`config.mk`:
```
export PLATFORM = asap7
export DESIGN_NAME = keccak_stream_master
export DESIGN_NICKNAME = d
export VERILOG_FILES = /design/src/rtl/keccak_pkg_mine.sv /design/src/rtl/keccak_stream_master_word_skid_reg.sv /design/src/rtl/keccak_stream_master.sv
export SDC_FILE = /design/constraint.sdc
export NUM_CORES = 1
export LEC_CHECK = 0
export BUFFER_PORTS_ARGS = -buffer_cell BUFx4_ASAP7_75t_R
export CAP_MARGIN = 10
export CORE_UTILIZATION = 55
export CORNER = TC
export CTS_BUF_LIST = BUFx8_ASAP7_75t_R
export CTS_CLUSTER_DIAMETER = 30
export CTS_CLUSTER_SIZE = 8
export DETAILED_ROUTE_END_ITERATION = 6
export GPL_ROUTABILITY_DRIVEN = 0
export PLACE_DENSITY = 0.79
export SLEW_MARGIN = 20
export SYNTH_ARGS = -nofsm -noshare
export SYNTH_HDL_FRONTEND = slang
export SYNTH_SLANG_ARGS = --single-unit
```
`constraint.sdc`:
```
# times in ps, capacitances in fF
create_clock -name clk -period 1300 [get_ports clk]
set_input_delay 260 -clock clk [delete_from_list [all_inputs] [get_ports clk]]
set_output_delay 260 -clock clk [all_outputs]
set_load 1 [all_outputs]
```
`src/rtl/keccak_pkg_mine.sv`:
```
// Shared types and constants for the keccak stream master.
// Header layout and mode encodings seen by the SHA3/SHAKE core.
package keccak_pkg_mine;

   typedef enum logic [1:0] {
      IDLE,
      HDR,
      MSG,
      DIG
   } stream_master_state_t;

   localparam int HDR_MODE_HI   = 63;
   localparam int HDR_INLEN_HI  = 61;
   localparam int HDR_OUTLEN_HI = 31;

   localparam logic [1:0] MODE_SHAKE128 = 2'b00;
   localparam logic [1:0] MODE_SHAKE256 = 2'b01;
   localparam logic [1:0] MODE_SHA3_256 = 2'b10;
   localparam logic [1:0] MODE_SHA3_512 = 2'b11;

endpackage

```
`src/rtl/keccak_stream_master_word_skid_reg.sv`:
```
// One-entry valid/ready register with registered data and valid.
// Accepts a new word whenever empty or being drained in the same cycle.
module word_skid_reg
   import keccak_pkg_mine::*;
#(
   parameter int W = 64
) (
   input  logic         clk,
   input  logic         rst,
   input  logic         up_valid,
   output logic         up_ready,
   input  logic [W-1:0] up_data,
   output logic         dn_valid,
   input  logic         dn_ready,
   output logic [W-1:0] dn_data
);

   assign up_ready = !dn_valid || dn_ready;

   always_ff @(posedge clk) begin
      if (!rst) begin
         dn_valid <= 1'b0;
         dn_data  <= '0;
      end else if (up_valid && up_ready) begin
         dn_valid <= 1'b1;
         dn_data  <= up_data;
      end else if (dn_ready) begin
         dn_valid <= 1'b0;
      end
   end

endmodule

```
`src/rtl/keccak_stream_master.sv`:
```
// Host-side stream master for the SHA3/SHAKE core: sends header and
// message words to the core, returns the digest as a masked stream.
module keccak_stream_master
   import keccak_pkg_mine::*;
#(
   parameter int W     = 64,
   parameter int LEN_W = 32
) (
   input  logic             clk,
   input  logic             rst,
   input  logic             cmd_valid,
   output logic             cmd_ready,
   input  logic [1:0]       cmd_mode,
   input  logic [LEN_W-1:0] cmd_in_len,
   input  logic [LEN_W-1:0] cmd_out_len,
   input  logic             msg_valid,
   output logic             msg_ready,
   input  logic [W-1:0]     msg_data,
   output logic [W-1:0]     core_data,
   output logic             core_valid_n,
   input  logic             core_ready,
   input  logic [W-1:0]     core_dout,
   input  logic             core_dvalid,
   output logic             core_ready_n,
   output logic             dig_valid,
   input  logic             dig_ready,
   output logic [W-1:0]     dig_data,
   output logic             dig_last,
   output logic             busy
);

   localparam int SH = $clog2(W);

   stream_master_state_t state;

   logic [LEN_W-1:0] n_msg, n_dig;
   logic [LEN_W-1:0] msg_cnt, core_cnt, dig_cnt;
   logic [SH-1:0]    rem;
   logic [LEN_W-1:0] in_len30;
   logic [W-1:0]     hdr_word, m_up_data, d_mask;
   logic             m_up_valid, m_up_ready, m_dn_valid;
   logic             cmd_fire, msg_fire, core_fire;
   logic             dig_load, dig_fire, d_up_ready, d_last_in;
   logic             msg_left, dig_left;
   logic [W:0]       d_dn;
   logic             unused_len_hi;

   function automatic logic [LEN_W-1:0] ceil_words(
      input logic [LEN_W-1:0] len
   );
      return (len >> SH) + LEN_W'(|len[SH-1:0]);
   endfunction

   assign unused_len_hi = ^cmd_in_len[LEN_W-1:LEN_W-2];
   assign in_len30 = {2'b00, cmd_in_len[LEN_W-3:0]};

   always_comb begin
      hdr_word = '0;
      hdr_word[HDR_MODE_HI -: 2]   = cmd_mode;
      hdr_word[HDR_INLEN_HI -: 30] = cmd_in_len[29:0];
      hdr_word[HDR_OUTLEN_HI:0]    = cmd_out_len;
   end

   // Header goes through the same register as the message words
   assign cmd_ready  = rst && !busy;
   assign cmd_fire   = cmd_valid && cmd_ready;
   assign msg_left   = msg_cnt < n_msg;
   assign msg_ready  = (state == MSG) && msg_left && m_up_ready;
   assign msg_fire   = msg_valid && msg_ready;
   assign m_up_valid = cmd_fire || msg_fire;
   assign m_up_data  = (state == IDLE) ? hdr_word : msg_data;

   word_skid_reg #(.W(W)) u_msg_reg (
      .clk      (clk),
      .rst      (rst),
      .up_valid (m_up_valid),
      .up_ready (m_up_ready),
      .up_data  (m_up_data),
      .dn_valid (m_dn_valid),
      .dn_ready (core_ready),
      .dn_data  (core_data)
   );

   assign core_valid_n = !m_dn_valid;
   assign core_fire    = m_dn_valid && core_ready;

   assign dig_left     = dig_cnt < n_dig;
   assign core_ready_n = !((state == DIG) && dig_left && d_up_ready);
   assign dig_load     = core_dvalid && !core_ready_n;
   assign d_last_in    = (dig_cnt + LEN_W'(1)) == n_dig;
   assign d_mask       = (d_last_in && rem != '0)
                       ? ~({W{1'b1}} << rem) : {W{1'b1}};

   word_skid_reg #(.W(W + 1)) u_dig_reg (
      .clk      (clk),
      .rst      (rst),
      .up_valid (dig_load),
      .up_ready (d_up_ready),
      .up_data  ({d_last_in, core_dout & d_mask}),
      .dn_valid (dig_valid),
      .dn_ready (dig_ready),
      .dn_data  (d_dn)
   );

   assign {dig_last, dig_data} = d_dn;
   assign dig_fire = dig_valid && dig_ready;

   always_ff @(posedge clk) begin
      if (!rst) begin
         state    <= IDLE;
         busy     <= 1'b0;
         n_msg    <= '0;
         n_dig    <= '0;
         rem      <= '0;
         msg_cnt  <= '0;
         core_cnt <= '0;
         dig_cnt  <= '0;
      end else begin
         case (state)
            IDLE: if (cmd_fire) begin
               state    <= HDR;
               busy     <= 1'b1;
               n_msg    <= ceil_words(in_len30);
               n_dig    <= ceil_words(cmd_out_len);
               rem      <= cmd_out_len[SH-1:0];
               msg_cnt  <= '0;
               core_cnt <= '0;
               dig_cnt  <= '0;
            end
            HDR: if (core_fire) begin
               if (n_msg != '0) begin
                  state <= MSG;
               end else if (n_dig != '0) begin
                  state <= DIG;
               end else begin
                  state <= IDLE;
                  busy  <= 1'b0;
               end
            end
            MSG: begin
               if (msg_fire) msg_cnt <= msg_cnt + LEN_W'(1);
               if (core_fire) begin
                  core_cnt <= core_cnt + LEN_W'(1);
                  if (core_cnt + LEN_W'(1) == n_msg) begin
                     if (n_dig != '0) begin
                        state <= DIG;
                     end else begin
                        state <= IDLE;
                        busy  <= 1'b0;
                     end
                  end
               end
            end
            DIG: begin
               if (dig_load) dig_cnt <= dig_cnt + LEN_W'(1);
               if (dig_fire && dig_last) begin
                  state <= IDLE;
                  busy  <= 1'b0;
               end
            end
            default: state <= IDLE;
         endcase
      end
   end

endmodule

```
## After elaboration in Yosys (flattened, before gate mapping)

Cells that the tools add are included.

- Word-level logic and storage cells: 101
- Register bits after elaboration: 300
- Output and inout bits: 135
- Input bits: 201

- Equal/unequal tests: 13
- Bitwise logic cells: 2
- Reduce and logical (&&, ||, !) cells: 37
- Muxes and demuxes: 29
- $lt $le $gt $ge: 2
- Add/subtract/negate cells: 5
- Shift-type cells: 1

Operator list:

| kind | number |
|---|---|
| one-hot mux 32 bit (2 select lines) | 3 |
| 2-to-1 mux 32 bit | 4 |
| 2-to-1 mux 64 bit | 2 |
| adder 32 x 1 -> 32 bit, second input constant | 3 |
| AND 64 bit | 1 |
| equality test 32 bit | 2 |
| < comparator 32 bit | 2 |
| inverter 64 bit | 1 |
| nonzero test 32 bit | 2 |
| left shift 64 x 6 -> 64 bit, first input constant | 1 |
| adder 26 x 1 -> 27 bit | 1 |
| adder 24 x 1 -> 25 bit | 1 |
| logical AND 1 bit | 14 |
| 2-to-1 mux 2 bit | 7 |
| OR reduction 6 bit | 2 |
| 2-to-1 mux 1 bit | 11 |
| != test 2 bit, second input constant | 5 |
| AND reduction 3 bit | 3 |
| one-hot mux 2 bit (4 select lines) | 1 |
| nonzero test 2 bit | 4 |
| != test 2 x 1 -> 1 bit, second input constant | 3 |
| AND reduction 6 bit | 1 |
| nonzero test 6 bit | 1 |
| AND reduction 5 bit | 1 |
| 7 further kinds | 13 |

## Logic depth before layout (Yosys ltp)

- Word-level depth: 7
- Depth in mapped cells: 14
- Gate-level depth less buffers: 9

## By module

From an unflattened synthesis, not the netlist that was laid out.

- Cell total of the unflattened synthesis: 2182
- Area total of the unflattened synthesis: 265.079 um2

By module, submodules not included:

| module | sequential area each (um2) | cells each | area an instance (um2) | instances |
|---|---|---|---|---|
| keccak_stream_master | 45.781 | 1610 | 188.928 | 1 |
| word_skid_reg at u_dig_reg | 19.246 | 289 | 39.016 | 1 |
| word_skid_reg at u_msg_reg | 18.954 | 283 | 37.135 | 1 |

## Worst setup path after synthesis

Ideal clock, no wire load.

- Kind: input -> output
- Start point: input port core_ready
- End point: output port msg_ready
- Path slack: 695.5 ps
- Cell stages on the path: 3
- Data arrival time: 344.5 ps
- Data required time: 1040.0 ps
- Buffers on the path: 0
- Cells stage by stage: OA211x2 -> OA211x2 -> OA21x2

- Longest elaborated chain between the ends: 2

RTL lines:

| element | line | RTL |
|---|---|---|
| from (decl) | keccak_stream_master.sv:21 | `input logic core_ready,` |
| logical OR 1 bit | keccak_stream_master_word_skid_reg.sv:18 | `assign up_ready = !dn_valid \|\| dn_ready;` |
| logical AND 1 bit | keccak_stream_master.sv:68 | `assign msg_ready = (state == MSG) && msg_left && m_up_ready;` |
| to (decl) | keccak_stream_master.sv:17 | `output logic msg_ready,` |

Every way passes these cells.

## Worst setup path in the final report

- Start point: register dig_cnt[22]
- End point: output port core_ready_n

- Longest elaborated chain between the ends: 4

RTL lines:

| element | line | RTL |
|---|---|---|
| from (decl) | keccak_stream_master.sv:37 | `logic [LEN_W-1:0] msg_cnt, core_cnt, dig_cnt;` |
| from (signal assigned) | keccak_stream_master.sv:155 | `if (dig_load) dig_cnt <= dig_cnt + LEN_W'(1);` |
| < comparator 32 bit | keccak_stream_master.sv:87 | `assign dig_left = dig_cnt < n_dig;` |
| logical AND 1 bit (2 in series) | keccak_stream_master.sv:88 | `assign core_ready_n = !((state == DIG) && dig_left && d_up_ready);` |
| logical NOT 1 bit | keccak_stream_master.sv:88 |  |
| to (decl) | keccak_stream_master.sv:24 | `output logic core_ready_n,` |

Every way passes these cells.

==> impl_results.md <==
* Fin crit share at between 50% and 60%
* H-tree depth reported by CTS at 2
* Worst hold path class: reg2reg
* Max-capacitance violation count at 0
* Largest net degree at the start of global routing at around 120
* RR Endpoint: u_dig_reg.dn_data[62]
* P_leak at 297 nW
* Max-slew violation count at 0
* First-pass GRT wire length at around 10000 um
* VDD IR-drop max at 1.38 mV
* Layout Skew at between 5 and 6 ps
* Final wirelength at about 6700 um
* Routed WL per cell at ~2.6 um
* DRC at 0
* Design Area, Final at 305 um2
* Peak Freq at between 1000 and 1500 MHz
* Synthesized area per cell at about 0.12 um2
* Sink Count at 288
* Worst Setup Slack, final at 625 ps
* Startpoint Class: register
* FF+latch count, synth at about 290
* Complex-gate fraction of the synthesized area at between 20% and 30%
* Fraction of the mapped netlist area in adder cells at 0.391%
* Reg2reg setup slack at ~650 ps
* Worst-Margin Slew at about 230 ps
* DP Worst Slack at 592 ps
* Critical Path Sink Type: output pin
* Status: completed
* DR WL M3 at slightly above 3000 um
* Hold EP: u_dig_reg.dn_data[32]
* Launch point of the worst hold path: u_dig_reg.dn_data[32]
* DIE AREA at 581 um2
* Clk slew on worst S/H paths at around 15 ps
* Core area at a little under 500 um2
* Layout area overhead at 13.5%
* Setup repair bufs after CTS at 0
* Synth top cells by count: DFFHQNx1 (288), INVx1 (268), AO21x1 (189)
* Worst path arrival time at between 400 and 500 ps
* Post-cts resize count at 0
* Hold Slack at roughly 51 ps
* N_diodes at 0
* CP Class: reg2out
* Final Non-Filler Cells at 2599
* Vias per cell at slightly above 8
* Synthesized cell area at 269 um2
* DRT iter0 DRCs at roughly 550
* Largest fanout on the critical path at 8
* Synth Warn # at 1
* Setup TNS Final at 0 ps
* Max Root-Sink Buffers at 3
* Row count at 81
* Overall die height at 24.1 um
* Crit path buf inv count at 1
* Dominant cell type by area after synthesis: DFFHQNx1
* Slowest stage cell, crit path: DFFHQNx1
* DR WL M4 at slightly above 900 um
* Vias in the first global route at 19446
* Main combinational cell family by area after synthesis: compound AO/OA/AOI/OAI gates
* Grt total ovfl at 0
* Via count at around 21000
* Post-layout min period at 675 ps
* Post-Syn Nets at around 2400
* Share of the synthesized area in the top cell type at approximately 31%
* Top FF cell, synth: DFFHQNx1
* Yosys cell types at 42
* Detailed placement HPWL at 4840 um
* Dpl cell area at 296 um2
* Ranking of synthesized cells by area: DFFHQNx1 (31%), OA211x2 (8.0%), AO21x1 (6.2%)
* Routed Antenna Nets at 0
* Total GRT Usage at between 10% and 20%
* Reg2reg path depth at 10
* Simple-Gate Fraction of Synth Area at 24.1%
* Endpoints failing setup at 0
* Total CTS buffers at 41
* Hold Vio Cnt, Final at 0
* Share of cells above drive strength 1 at about 39%
* CP required at about 1000 ps
* IO Count at about 340
* Starting density of the core at around 56%
* CP peak stage delay at 77 ps
* Port bufs at 333
* Clock latency on the worst-skew pair at 85 ps
* Total power at between 600 and 700 uW
* Nets@finish at ~2600
* Synthesized instance count at roughly 2200
* Post-synthesis sequential area ratio at 31.3%
* Length of routed wiring on M2 at between 2000 and 3000 um
* Placed insts at approximately 2500
* First-pass iteration count of the detailed router at 4
* XOR/XNOR Fraction of Synth Area at 8.30%
* Power per cell area at 2130 nW/um2
* Most common cell in the netlist: DFFHQNx1
* Fin util at between 60% and 70%
* Hold buffer count at CTS at 0
* Width of the chip at approximately 24 um
* Crit-path cells: XNOR2x2, AND4x1, AND3x1, NAND2x1, OA33x2, AO31x2, NAND2x1, BUFx4
* CP delay by family, top: simple AND/OR/NAND/NOR gates
* Most used cell, CP: NAND2x1
* FF-to-FF Start: dig_cnt[1]
* Clock Tree Root: BUFx8
* Post-synth ARST share at 0%
* Slew margin rel. at between 20% and 30%
* RSZ-0062 raised after global routing: false
* CTS tree: built
* Hold depth at 1
[kinds of logic after synthesis]
kind of cell / Yosys count
xor gates and xnor gates: 139
and+or+nand+nor: 693
DFF: 288
AOI/OAI and AO/OA: 641
adders and majority gates: 8
buffers and inverters: 434
[cells in the final DEF (no fill, tap or decap), types with 17 or more instances in the layout]
cell,count
NOR2x1,72
NAND2x1,142
AO21x1,189
DFFHQNx1,286
OR2x2,36
AND5x1,21
AND3x1,159
XNOR2x2,86
OR4x1,51
OAI21x1,49
AOI21x1,37
NOR3x1,17
OR5x1,25
OA21x2,90
AND2x2,61
BUFx8,43
OR3x1,64
AND4x1,40
BUFx4,333
XOR2x2,53
INVx1,274
OA211x2,185
[final cells by class]
class	instances	area, um2
tap	162	4.72
timing repair buffer	349	36.0
inverter	268	11.7
multi-input combinational	1481	161
sequential	288	84.0
clock inverter	8	0.379
fill	2523	177
clock buffer	43	7.52
[registers in the layout, indices dropped and copies added (netlist names)]
register and flops:
busy 1, core_cnt 32, dig_cnt 32, msg_cnt 32, n_dig 27, n_msg 25
rem 6, state 2, u_dig_reg.dn_data 65, u_dig_reg.dn_valid 1, u_msg_reg.dn_data 64, u_msg_reg.dn_valid 1
[report_power, final]
group	switching [mW]	leakage [nW]	total [mW]	internal, mW
clock network	0.0946	10.5	0.207	0.113
logic	0.0660	223	0.147	0.0803
registers	0.0146	63.8	0.294	0.280
[worst max-delay path by stage]
stage	slack, ps	startpoint	depth (start not counted)	endpoint
detailed placement	592	rst	6	u_msg_reg.dn_data[2]
global placement	593	rst	7	dig_cnt[0]
finish	625	dig_cnt[22]	8	core_ready_n
CTS	628	dig_cnt[22]	8	core_ready_n
floorplan	695	core_ready	3	msg_ready
global route	617	dig_cnt[22]	8	core_ready_n
[metal layers]
| layer | global-route usage, % | up-vias | part of all wire (%) |
|---|---|---|---|
| M3 | 25.5 | 1614 | 45 |
| M2 | 31.6 | 11360 | 37 |
| M7 | 0 | - | 0 |
| M4 | 5.41 | 235 | 14 |
| M5 | 3.34 | 0 | 3.9 |
| M1 | - | 8159 | - |
| M6 | 0 | 0 | 0 |
No activity file was read; power rests on OpenSTA's default activity.
